## config.mk

```make
export PLATFORM = asap7
export DESIGN_NAME = scroll_sequencer
export DESIGN_NICKNAME = d
export VERILOG_FILES = /design/src/rtl/vga_ctrl_pkg.sv /design/src/rtl/sync2.sv /design/src/rtl/scroll_sequencer.sv
export SDC_FILE = /design/constraint.sdc
export NUM_CORES = 1
export LEC_CHECK = 0
export ABC_CLOCK_PERIOD_IN_PS = 560
export BUFFER_PORTS_ARGS = -buffer_cell BUFx2_ASAP7_75t_R
export CAP_MARGIN = 20
export CORE_MARGIN = 1
export CORE_UTILIZATION = 25
export CORNER = WC
export CTS_CLUSTER_SIZE = 8
export DETAILED_ROUTE_END_ITERATION = 8
export PLACE_DENSITY_LB_ADDON = 0.3
export SYNTH_ARGS = -nofsm -noshare
export SYNTH_HDL_FRONTEND = slang
export SYNTH_HIERARCHICAL = 1
export SYNTH_MINIMUM_KEEP_SIZE = 0
export SYNTH_SLANG_ARGS = --single-unit
```

## constraint.sdc

```tcl
# times in ps, capacitances in fF
create_clock -name clk -period 560 [get_ports clk]
set_input_delay 84 -clock clk [delete_from_list [all_inputs] [get_ports clk]]
set_output_delay 84 -clock clk [all_outputs]
set_load 1 [all_outputs]
```

## src/rtl/vga_ctrl_pkg.sv

```systemverilog
// Shared constants for the VGA pattern controller: scroll FSM encoding and size defaults.
// Pure declarations, no logic, no latency, no flow control.
package vga_ctrl_pkg;

   localparam int H_LIMIT_DEF = 639;
   localparam int SPEED_W_DEF = 3;

   typedef enum logic [1:0] {
      ST_IDLE  = 2'd0,
      ST_RUN   = 2'd1,
      ST_PAUSE = 2'd2,
      ST_BAD   = 2'd3
   } state_t;

endpackage

```

## src/rtl/sync2.sv

```systemverilog
// Two-flop synchronizer for W independent asynchronous level pins.
// Latency 2 clk cycles; no backpressure, samples every cycle.
module sync2 #(
   parameter int W = 1
) (
   input  logic         clk,
   input  logic         reset,
   input  logic [W-1:0] d,
   output logic [W-1:0] q
);

   logic [W-1:0] meta;

   always_ff @(posedge clk or posedge reset) begin
      if (reset) begin
         meta <= '0;
         q    <= '0;
      end else begin
         meta <= d;
         q    <= meta;
      end
   end

endmodule

```

## src/rtl/scroll_sequencer.sv

```systemverilog
// Per-frame horizontal scroll sequencer (wrap/bounce, run/pause/single-step) for the pattern datapath.
// Outputs update one clk after frame_tick, i.e. once per frame; no backpressure, pins sampled via sync2.
module scroll_sequencer
   import vga_ctrl_pkg::*;
#(
   parameter int H_LIMIT = H_LIMIT_DEF,
   parameter int SPEED_W = SPEED_W_DEF
) (
   input  logic               clk,
   input  logic               reset,
   input  logic               vsync,
   input  logic               run,
   input  logic               pause,
   input  logic               step,
   input  logic               bounce,
   input  logic               dir,
   input  logic [SPEED_W-1:0] speed,
   output logic [9:0]         scroll_x,
   output logic               frame_tick,
   output logic [7:0]         frame_cnt,
   output logic [1:0]         state,
   output logic               dir_out
);

   localparam int          SW   = SPEED_W + 5;
   localparam logic [10:0] LIM  = 11'(H_LIMIT);
   localparam logic [10:0] LIM1 = 11'(H_LIMIT + 1);

   logic [SW-1:0]      pins_s;
   logic               run_s, pause_s, step_s, bounce_s, dir_s;
   logic [SPEED_W-1:0] speed_s;
   logic               vsync_q, step_q, step_pending, idir;
   state_t             state_q, state_nxt;
   logic [10:0]        sum_up, sum_dn;
   logic [9:0]         x_nxt;
   logic               idir_nxt, dout_nxt, moving;

   sync2 #(.W(SW)) u_sync (
      .clk   (clk),
      .reset (reset),
      .d     ({run, pause, step, bounce, dir, speed}),
      .q     (pins_s)
   );

   assign {run_s, pause_s, step_s, bounce_s, dir_s, speed_s} = pins_s;
   assign state = state_q;

   // History flop resets high so a vsync already high at release is not an edge.
   always_ff @(posedge clk or posedge reset) begin
      if (reset) begin
         vsync_q    <= 1'b1;
         frame_tick <= 1'b0;
         frame_cnt  <= 8'd0;
      end else begin
         vsync_q    <= vsync;
         frame_tick <= vsync & ~vsync_q;
         if (frame_tick)
            frame_cnt <= frame_cnt + 8'd1;
      end
   end

   always_ff @(posedge clk or posedge reset) begin
      if (reset)
         state_q <= ST_IDLE;
      else
         state_q <= state_nxt;
   end

   always_comb begin
      state_nxt = state_q;
      if (state_q == ST_BAD)
         state_nxt = ST_IDLE;
      else if (frame_tick) begin
         if (!run_s)
            state_nxt = ST_IDLE;
         else begin
            case (state_q)
               ST_IDLE:  state_nxt = ST_RUN;
               ST_RUN:   if (pause_s)  state_nxt = ST_PAUSE;
               ST_PAUSE: if (!pause_s) state_nxt = ST_RUN;
               default:  state_nxt = ST_IDLE;
            endcase
         end
      end
   end

   assign moving = frame_tick && (speed_s != '0) &&
                   (state_q == ST_RUN || (state_q == ST_PAUSE && step_pending));

   // Position update, selected by the state held before this tick's transition.
   always_comb begin
      sum_up   = {1'b0, scroll_x} + 11'(speed_s);
      sum_dn   = {1'b0, scroll_x} - 11'(speed_s);
      x_nxt    = scroll_x;
      idir_nxt = idir;
      dout_nxt = dir_out;
      if (frame_tick && state_q == ST_IDLE) begin
         x_nxt    = '0;
         idir_nxt = 1'b0;
         dout_nxt = 1'b0;
      end else if (moving) begin
         if (!bounce_s) begin
            idir_nxt = dir_s;
            dout_nxt = dir_s;
            if (!dir_s)
               x_nxt = (sum_up > LIM) ? 10'(sum_up - LIM1) : 10'(sum_up);
            else if ({1'b0, scroll_x} < 11'(speed_s))
               x_nxt = 10'(sum_dn + LIM1);
            else
               x_nxt = 10'(sum_dn);
         end else begin
            if (!idir) begin
               if (sum_up >= LIM) begin
                  x_nxt    = 10'(H_LIMIT);
                  idir_nxt = 1'b1;
               end else
                  x_nxt = 10'(sum_up);
            end else begin
               if ({1'b0, scroll_x} <= 11'(speed_s)) begin
                  x_nxt    = '0;
                  idir_nxt = 1'b0;
               end else
                  x_nxt = 10'(sum_dn);
            end
            dout_nxt = idir_nxt;
         end
      end
   end

   always_ff @(posedge clk or posedge reset) begin
      if (reset) begin
         scroll_x <= '0;
         idir     <= 1'b0;
         dir_out  <= 1'b0;
      end else begin
         scroll_x <= x_nxt;
         idir     <= idir_nxt;
         dir_out  <= dout_nxt;
      end
   end

   // A pause tick always consumes the request; several edges in one frame merge into one step.
   always_ff @(posedge clk or posedge reset) begin
      if (reset) begin
         step_q       <= 1'b0;
         step_pending <= 1'b0;
      end else begin
         step_q <= step_s;
         if ((frame_tick && state_q == ST_PAUSE) || state_nxt == ST_IDLE)
            step_pending <= 1'b0;
         else if (step_s && !step_q && state_q == ST_PAUSE)
            step_pending <= 1'b1;
      end
   end

endmodule
```

==> metrics.md, run 1 <==
| Metric | Value |
|---|---|
| First DRT Iteration DRCs | 95 |
| Tcrit/Tclk final | 96.9% |
| Ys Warns | 33 |
| Normalized max-slew margin | 28.9% |
| Placer Congestion | 0.589 |
| Die area | 205 sq um |
| Max Clk Rate | 1.84 GHz |
| Netlist cell types | 39 |
| CP max FO | 7 |
| Hold_ws | approximately 13 ps |
| Max_cap viols | 0 |
| DIE HEIGHT | 14.3 um |
| Reg2Reg Depth | 9 |
| Number of synthesized register bits | 41 |
| Site row count | 45 |
| Finished Core Util | 30.2% |
| Synth Flop Type | DFFASRHQNx1 |
| Synth top cells by count | DFFASRHQNx1, INVx1, INVx3 |
| Crit start category | register |
| Initial Util | between 20% and 30% |
| Clock latency on the worst-skew pair | 83 ps |
| Drt via density | 5.98 |
| Slew Limit Fails | 0 |
| Layout cell share with drive strength beyond 1 | about two fifths |
| Number of port buffers | 32 |
| Antenna-violating nets left | 0 |
| Worst EP arrival | 598 ps |
| Final critical-path required period | 543 ps |
| Mean Syn Cell Area | 0.139 sq um |
| Number of global-route vias before repair | 2449 |
| Register area share after synthesis | 40.9% |
| Count leader, synth | DFFASRHQNx1 |
| CTS max path bufs | 2 |
| Clock H-tree levels | 2 |
| Critical Path RT | 615 ps |
| RR Startpoint | scroll_x[1] |
| Post-Synthesis Cells | 274 |
| # setup viols final | 0 |
| Final Hold Fails | 0 |
| Critical path type | reg -> reg |
| Global-route wire length before repair | approximately 1200 um |
| R2R setup slack | 17 ps |
| Worst slew pin tran | 227 ps |
| # Post-CTS Setup Buffers | 0 |
| Num Clock Sinks | 41 |
| Multi-input logic area | 17.7 sq um |
| DPL Wire Length | 589 um |
| Worst reg2reg endpoint | scroll_x[8] |
| Min-delay worst type | in -> async |
| CTS buffer count | 5 |
| PwrDens | 4140 mW/mm^2 |
| CP endpoint kind | register |
| Total negative slack | 0 ps |
| DRT Pass-1 Iters | 4 |
| CTS tree | done |
| Yosys top cell by area | DFFASRHQNx1 |
| Final WL | 761 um |
| Clock root cell | BUFx4 |
| Ant diodes | 0 |
| Ys async rst share | 100% |
| FF/Latch Area | 15.5 sq um |
| Mapped cell area | 38.0 sq um |
| Total core area | between 100 and 150 sq um |
| Synth top area cells | DFFASRHQNx1, AO21x1, XNOR2x2 |
| CTS clk-pin slew, worst paths | 38 ps |
| P_leak | 446 nW |
| Post-synth top area share | around two fifths |
| Nets@finish | 367 |
| RSZ-0062 raised after global routing | false |
| Area Overhead vs Synth | 18.5% |
| Largest net degree at the start of global routing | 17 |
| WL per Instance | 1.71 um |
| Grt total ovfl | 0 |
| Worst Skew | 6.32 ps |
| Num ports | 33 |
| Via count | ~2700 |
| Fillers | 692 |
| DRC viols | 0 |
| Die Wd | approximately 14 um |
| Status | finished clean |
| Peak supply drop | between 1 and 1.5 mV |
| Power Total | approximately 0.00019 W |
| GR Util All Layers | 4.54% |
==> layout make-up <==
cell class	count	share of cell area, %
multi-input combinational	161	39.4
sequential	41	34.5
timing repair buffer	49	7.94
inverter	54	6.61
tap	90	5.83
tie	41	3.98
clock buffer	6	1.30
clock inverter	2	0.389
==> cells by family after synthesis <==
family | count (synthesis) | synth area share (%)
simple gates | 73 | 17.8
flops | 41 | 40.9
xor+xnor | 14 | 5.91
other cells | 2 | 0.230
fa+ha+maj | 5 | 2.30
compound gates | 69 | 20.6
buf+inv | 70 | 12.2
==> routing by layer <==
metal  wire length [um]  track usage (%)
M2                  307             10.1
M5                   10            0.793
M3                  388             9.39
M6                    0                0
M4                   54             1.77
M7                    0                0
==> registers in the layout, summed over array words and instances, names as in the netlist <==
register / flops
idir: 1
step_pending: 1
frame_cnt: 8
u_sync/q: 8
step_q: 1
scroll_x: 10
frame_tick: 1
u_sync/meta: 8
vsync_q: 1
state: 2
==> where the power goes <==
group	internal [W]	switching [W]	total [W]	leakage [nW]
clock	0.0000155	0.0000232	0.0000388	12.0
sequential	0.0000628	0.00000831	0.0000712	91.4
combinational	0.0000387	0.0000371	0.0000762	342
total	0.000117	0.0000687	0.000186	446
==> worst max-delay path: stages, from the launching register on <==
cell and delay, ps:
DFFASRHQNx1 126, INVx1 42, FAx1 54, MAJx2 67, AND4x1 59, XNOR2x2 41
NAND2x1 15, OA21x2 38, OA211x2 53, AOI211x1 21
==> cells in the final DEF (no fill, tap or decap), drive strengths merged, types with 4 or more instances in the layout <==
cell	netlist	routed
OA211	12	12
NOR2	7	7
NAND2	11	11
AND2	14	14
XOR2	5	5
AO21	17	17
OR4	4	4
AO32	5	5
OAI21	5	5
OA21	12	12
DFFASRHQN	41	41
AO221	5	5
TIEHI	2	41
OR2	4	4
INV	54	56
OR3	15	15
BUF	16	55
AND3	10	10
XNOR2	9	9
==> stage by stage <==
stage / cells / setup WS, ps / instance area [sq um]
6_report: 444 / 17.1 / 45.0
5_1_grt: 444 / 1.61 / 45.0
4_1_cts: 444 / 17.3 / 45.0
3_5_place_dp: 427 / 17.7 / 43.6
3_3_place_gp: 427 / 26.2 / 43.6
2_1_floorplan: 313 / 33.9 / 39.7
==> how the worst max path moves through the flow <==
stage,slack [ps],cells past startpoint,startpoint,to
6_report,17,9,scroll_x[1],scroll_x[8]
3_3_place_gp,26,6,scroll_x[1],scroll_x[6]
2_1_floorplan,34,9,scroll_x[1],scroll_x[8]
3_5_place_dp,18,9,scroll_x[1],scroll_x[8]
5_1_grt,2,9,scroll_x[1],scroll_x[8]
4_1_cts,17,9,scroll_x[1],scroll_x[8]
==> what timing repair did <==
| item | in CTS | in global routing |
|---|---|---|
| hold buffers | 9 | 0 |
| gates resized for setup | 0 | 0 |
| endpoints found under the hold margin | 9 | 0 |
No activity file was read; power rests on OpenSTA's default activity.
==> run 2, diff against run 1 <==
CTS_CLUSTER_SIZE = default   (was 8)
GPL_TIMING_DRIVEN = 0   (was default)
==> run 2 against run 1 <==
Effect of this change:
- combinational power up 6.0%
- register-to-register slack barely moved
- count of clock-buffer cells in the layout unchanged
- clock power up 3%
==> metrics.md, run 2 (same netlist as run 1, synthesis figures left out) <==
| Metric | Value |
|---|---|
| Status | finished clean (unchanged) |
| Number of port buffers | 32 (unchanged) |
| Final WL | 765 um (was 761 um) |
| Critical path launch point | u_sync/q[1] (was scroll_x[1]) |
| CTS clk-pin slew, worst paths | 39 ps (was 38 ps) |
| RSZ-0062 raised after global routing | false (unchanged) |
| CP max stage cell | DFFASRHQNx1 (unchanged) |
| Combinational share of power | 42.4% (was 40.9%) |
| Normalized max-slew margin | 65.8% (was 28.9%) |
| Clock share of power | 20.9% (was 20.8%) |
| Crit start category | register (unchanged) |
| Sequential power share | 36.7% (was 38.2%) |
| CP endpoint kind | register (unchanged) |
| Die area | 205 sq um (unchanged) |
| GR Util All Layers | 4.61% (was 4.54%) |
| Critical Path RT | 615 ps (about the same) |
| Clock latency on the worst-skew pair | 83 ps (about the same) |
| CTS buffer count | 5 (unchanged) |
| CP dominant cell by count | INVx3 |
| Cell Int Power | 0.000120 W (was 0.000117 W) |
| Nets@finish | 378 (was 367) |
| Final Hold Fails | 0 (unchanged) |
| CP cell instances | INVx3, INVx3, OA211x2, OR4x2, BUFx6f, OA21x2, OA22x2, NOR2x1, AO221x1 (was INVx1, FAx1, MAJx2, AND4x1, XNOR2x2, NAND2x1, OA21x2, OA211x2, AOI211x1) |
| Placer Congestion | 0.571 (was 0.589) |
| DRT Pass-1 Iters | 4 (unchanged) |
| RR Startpoint | u_sync/q[1] (was scroll_x[1]) |
| Most frequent cells in the layout | BUFx2, DFFASRHQNx1, TIEHIx1, INVx1, INVx3 (unchanged) |
| Final critical-path required period | 542 ps (was 543 ps) |
| M3 Wirelength | 381 um (was 388 um) |
| DRC viols | 0 (unchanged) |
| Drt via density | 5.92 (was 5.98) |
| First DRT Iteration DRCs | 104 (was 95) |
| Reg with most FFs | scroll_x (unchanged) |
| Num ports | 33 (unchanged) |
| Net load switching power | 0.0000700 W (was 0.0000687 W) |
| Resize count post-CTS | 0 (unchanged) |
| Min-delay worst type | in -> async (unchanged) |
| Clock root cell | BUFx4 (unchanged) |
| P_leak | 485 nW (was 446 nW) |
| CP max FO | 10 (was 7) |
| Site row count | 45 (unchanged) |
| WL per Instance | 1.68 um (was 1.71 um) |
| Num Clock Sinks | 41 (unchanged) |
| CTS tree | done (unchanged) |
| CP max stage delay | 104 ps (was 126 ps) |
| Grt total ovfl | 0 (unchanged) |
| # setup viols final | 0 (unchanged) |
| Max Clk Rate | 1.85 GHz (was 1.84 GHz) |
| M4 wire length | 52 um (was 54 um) |
| Leading cell type in the layout, fill and taps excluded | BUFx2 (unchanged) |
| Initial Util | 25.5% (unchanged) |
| Worst EP arrival | 596 ps (was 598 ps) |
| PwrDens | 4100 mW/mm^2 (was 4140 mW/mm^2) |
| Slew Limit Fails | 0 (unchanged) |
| Worst slew pin tran | 109 ps (was 227 ps) |
| Via count | 2695 (was 2654) |
| Max_cap viols | 0 (unchanged) |
| Cell count after placement | 436 (was 427) |
| Tcrit/Tclk final | 96.7% (was 96.9%) |
| Ant diodes | 0 (unchanged) |
| Worst Skew | 5.71 ps (was 6.32 ps) |
| DPL Wire Length | 580 um (was 589 um) |
| Final instance area | 46.5 sq um (was 45.0 sq um) |
| DIE HEIGHT | 14.3 um (unchanged) |
| M2 Wirelength | 318 um (was 307 um) |
| Number of global-route vias before repair | 2556 (was 2449) |
| Layout cell share with drive strength beyond 1 | 42.2% (was 40.1%) |
| Placed inst area | 44.9 sq um (was 43.6 sq um) |
| CTS max path bufs | 2 (unchanged) |
| Peak supply drop | 0.953 mV (was 1.00 mV) |
| Fin cells | 455 (was 444) |
| Sw Share | 36.7% (was 36.9%) |
| Max FFs per register | 10 (unchanged) |
| Critical path type | reg -> reg (unchanged) |
| Clock H-tree levels | 2 (unchanged) |
| Antenna-violating nets left | 0 (unchanged) |
| Die Wd | 14.3 um (unchanged) |
| Area Overhead vs Synth | 22.4% (was 18.5%) |
| Total core area | 149 sq um (unchanged) |
| Global-route wire length before repair | 1230 um (was 1200 um) |
| Largest net degree at the start of global routing | 20 (was 17) |
| Total negative slack | 0 ps (unchanged) |
==> run 2: cell types whose count changed in the layout (fill, tap and decap cells not counted), sizes merged <==
cell and change:
BUF +11
==> run 2: area by class of cell <==
class / count / area [sq um]
plain buffers: 16 / 1.65
clock buffers: 6 / 0.583
clock inverters: 2 / 0.175
fillers: 705 / 102
inverters: 54 / 2.99
multi-input cells: 161 / 17.7
flip-flops and latches: 41 / 15.5
well taps: 90 / 2.62
tie cells: 41 / 1.79
repair buffers: 44 / 3.40
==> run 2: worst paths after layout <==
kind                             endpoint  slack (ps)  cells past startpoint
setup / recovery              scroll_x[3]          18                      9
hold / removal             u_sync/meta[0]          14                      2
setup reg to reg              scroll_x[3]          18                      9
hold reg to reg               u_sync/q[4]          71                      1
max in group asynchronous         vsync_q         453                      3
min in group clk           u_sync/meta[4]          22                      2
==> run 2: stage by stage <==
| step | total power [W] | setup slack [ps] | util [%] | hold WS, ps |
|---|---|---|---|---|
| 2_1_floorplan | 0.000135 | 33.9 | - | 65.1 |
| 3_5_place_dp | 0.000152 | 3.81 | 30.2 | 74.9 |
| 5_1_grt | 0.000199 | 1.95 | 31.2 | 11.3 |
| 6_report | 0.000191 | 18.5 | 31.2 | 13.9 |
| 3_3_place_gp | 0.000151 | 9.67 | 30.0 | 74.4 |
| 4_1_cts | 0.000192 | 0.668 | 31.1 | 13.0 |
==> run 2: power by group through the flow <==
stage | sequential (W) | combinational (W) | clock (W)
2_1_floorplan | 0.0000707 | 0.0000641 | 0
3_3_place_gp | 0.0000716 | 0.0000792 | 0
3_5_place_dp | 0.0000716 | 0.0000800 | 0
4_1_cts | 0.0000701 | 0.0000810 | 0.0000414
5_1_grt | 0.0000705 | 0.0000855 | 0.0000433
6_report | 0.0000699 | 0.0000808 | 0.0000399
==> run 2: per-layer routing <==
layer / share of wire, % / GRT usage, %
M2: 42 / 10.5
M3: 50 / 9.38
M4: 6.8 / 1.54
M5: 1.7 / 0.932
M6: 0 / 0
M7: 0 / 0
==> run 2: repair_timing <==
action                                  CTS  global route
endpoints found under the setup margin    0             4
endpoints found under the hold margin     9             0
setup buffers                             0             2
hold buffers                              9             0
==> run 2: worst max-delay path, delay by kind of cell (launching register included) <==
| family | cells | cell delay, ps |
|---|---|---|
| buffers and inverters | 3 | 86 |
| and+or+nand+nor | 2 | 122 |
| DFF | 1 | 104 |
| AOI/OAI and AO/OA | 4 | 199 |
==> run 3, diff against run 2 <==
PLACE_DENSITY_LB_ADDON = 0.25   (was 0.3)
==> run 3 against run 2 <==
Effect of this change:
- core utilization grew 0.23 points
- register-to-register slack gained 3 ps
- hold slack lost 4.3 ps
- critical path type unchanged
==> metrics.md, run 3 (same netlist as run 1, synthesis figures left out) <==
| Metric | Value |
|---|---|
| Setup ws final | 21.0 ps (was 18.5 ps) |
| Grt total ovfl | 0 (unchanged) |
| Via count | 2747 (was 2695) |
| Place WS | 5.01 ps (was 3.81 ps) |
| Ant diodes | 0 (unchanged) |
| Area Overhead vs Synth | 23.3% (was 22.4%) |
| Clock H-tree levels | 2 (unchanged) |
| Finished Core Util | 31.4% (was 31.2%) |
| CTS buffer count | 5 (unchanged) |
| DRC viols | 0 (unchanged) |
| GR Util All Layers | 4.80% (was 4.61%) |
| Initial Util | 25.5% (unchanged) |
| Antenna-violating nets left | 0 (unchanged) |
| P_leak | 488 nW (was 485 nW) |
| CP max stage cell | DFFASRHQNx1 (unchanged) |
| Leading cell type in the layout, fill and taps excluded | BUFx2 (unchanged) |
| Placer Congestion | 0.574 (was 0.571) |
| Max FFs per register | 10 (unchanged) |
| Number of global-route vias before repair | 2517 (was 2556) |
| Min-delay worst type | in -> async (unchanged) |
| Final Hold Fails | 0 (unchanged) |
| Die area | 205 sq um (unchanged) |
| Crit start category | register (unchanged) |
| Final WL | 780 um (was 765 um) |
| CP cell instances | INVx3, INVx3, OA211x2, OR4x2, BUFx6f, OA21x2, OA22x2, NOR2x1, AO221x1 (unchanged) |
| Status | finished clean (unchanged) |
| R2R setup slack | 21 ps (was 18 ps) |
| Global-route wire length before repair | 1260 um (was 1230 um) |
| CTS clk-pin slew, worst paths | 45 ps (was 39 ps) |
| CP max stage delay | 105 ps (was 104 ps) |
| Tcrit/Tclk final | 96.2% (was 96.7%) |
| RSZ-0062 raised after global routing | false (unchanged) |
| GR M4 Demand/Resource | 1.67% (was 1.54%) |
| Clock root cell | BUFx4 (unchanged) |
| PwrDens | 4120 mW/mm^2 (was 4100 mW/mm^2) |
| Worst Skew | 7.29 ps (was 5.71 ps) |
| Final critical-path required period | 539 ps (was 542 ps) |
| Clock latency on the worst-skew pair | 87 ps (was 83 ps) |
| CTS tree | done (unchanged) |
| Power Total | 0.000193 W (was 0.000191 W) |
| Site row count | 45 (unchanged) |
| Slew Limit Fails | 0 (unchanged) |
| Worst slew pin tran | 107 ps (was 109 ps) |
| CP endpoint kind | register (unchanged) |
| Busiest grt layer | M2 (unchanged) |
| Critical Path RT | 617 ps (was 615 ps) |
| DRT Pass-1 Iters | 4 (unchanged) |
| Reg with most FFs | scroll_x (unchanged) |
| Most frequent cells in the layout | BUFx2, DFFASRHQNx1, TIEHIx1, INVx1, INVx3 (unchanged) |
| Max Clk Rate | 1.86 GHz (was 1.85 GHz) |
| WL per Instance | 1.71 um (was 1.68 um) |
| Total core area | 149 sq um (unchanged) |
| Die Wd | 14.3 um (unchanged) |
| Normalized max-slew margin | 66.7% (was 65.8%) |
| Num Clock Sinks | 41 (unchanged) |
| Layout cell share with drive strength beyond 1 | 42.3% (was 42.2%) |
| CP max FO | 10 (unchanged) |
| M3 usage | 9.33% (was 9.38%) |
| Largest net degree at the start of global routing | 20 (unchanged) |
| # setup viols final | 0 (unchanged) |
| Resize count post-CTS | 0 (unchanged) |
| DIE HEIGHT | 14.3 um (unchanged) |
| Total negative slack | 0 ps (unchanged) |
| First DRT Iteration DRCs | 46 (was 104) |
| DPL Wire Length | 596 um (was 580 um) |
| Peak supply drop | 0.821 mV (was 0.953 mV) |
| CP dominant cell by count | INVx3 (unchanged) |
| Worst EP arrival | 596 ps (about the same) |
| CTS max path bufs | 2 (unchanged) |
| GR Util M2 | 11.3% (was 10.5%) |
| Nets@finish | 379 (was 378) |
| Num ports | 33 (unchanged) |
| Critical path type | reg -> reg (unchanged) |
| Number of port buffers | 32 (unchanged) |
| Max_cap viols | 0 (unchanged) |
| Drt via density | 6.02 (was 5.92) |
-- run 3: cell count changes in the layout (fill, tap and decap cells not counted), sizes merged --
| cell | before | now |
|---|---|---|
| CKINVDC | 0 | 1 |
-- run 3: final timing paths --
path,from,end,depth (start not counted)
worst max-delay path,u_sync/q[1],scroll_x[4],9
worst min-delay path,reset,scroll_x[0],2
worst max register to register,u_sync/q[1],scroll_x[4],9
worst min register to register,u_sync/meta[7],u_sync/q[7],1
max in group asynchronous,reset,vsync_q,3
min in group clk,pause,u_sync/meta[6],2
-- run 3: what timing repair did --
item | 4_1_cts | 5_1_grt
endpoints found under the setup margin | 0 | 6
setup buffers | 0 | 3
hold endpoints to repair | 9 | 0
hold buffers | 9 | 0
-- run 3: per-stage QoR --
| step | instances | cell area, sq um | hold slack [ps] |
|---|---|---|---|
| detailed placement | 436 | 44.9 | 74.6 |
| finish | 456 | 46.8 | 9.58 |
| CTS | 453 | 46.6 | 8.04 |
| global route | 456 | 46.8 | 6.72 |
| global placement | 435 | 44.7 | 74.3 |
| floorplan | 313 | 39.7 | 65.1 |
-- run 3: worst max-delay path: cells and delay by family, from the launching register on --
| family | cells | cell delay [ps] |
|---|---|---|
| AO/OA/AOI/OAI | 4 | 198 |
| buffers and inverters | 3 | 86 |
| flip-flops | 1 | 105 |
| AND/OR/NAND/NOR | 2 | 122 |
-- run 3: final cells by class --
cell class,instances,area [sq um]
clock buffer,5,0.510
timing repair buffer,45,3.47
fill,735,102
multi-input combinational,161,17.7
inverter,54,2.99
sequential,41,15.5
tap,90,2.62
tie,41,1.79
buffer,16,1.65
clock inverter,3,0.510
-- run 3: where the power goes --
group	internal, W	leakage [nW]	switching (W)
Clock	0.0000155	13.3	0.0000266
Sequential	0.0000627	91.4	0.00000732
Combinational	0.0000419	383	0.0000387
-- run 3: layer usage --
metal	wire length, um	part of all wire, %
M2	333	43
M3	387	50
M4	46	5.9
M5	12	1.5
M6	0	0
M7	0	0
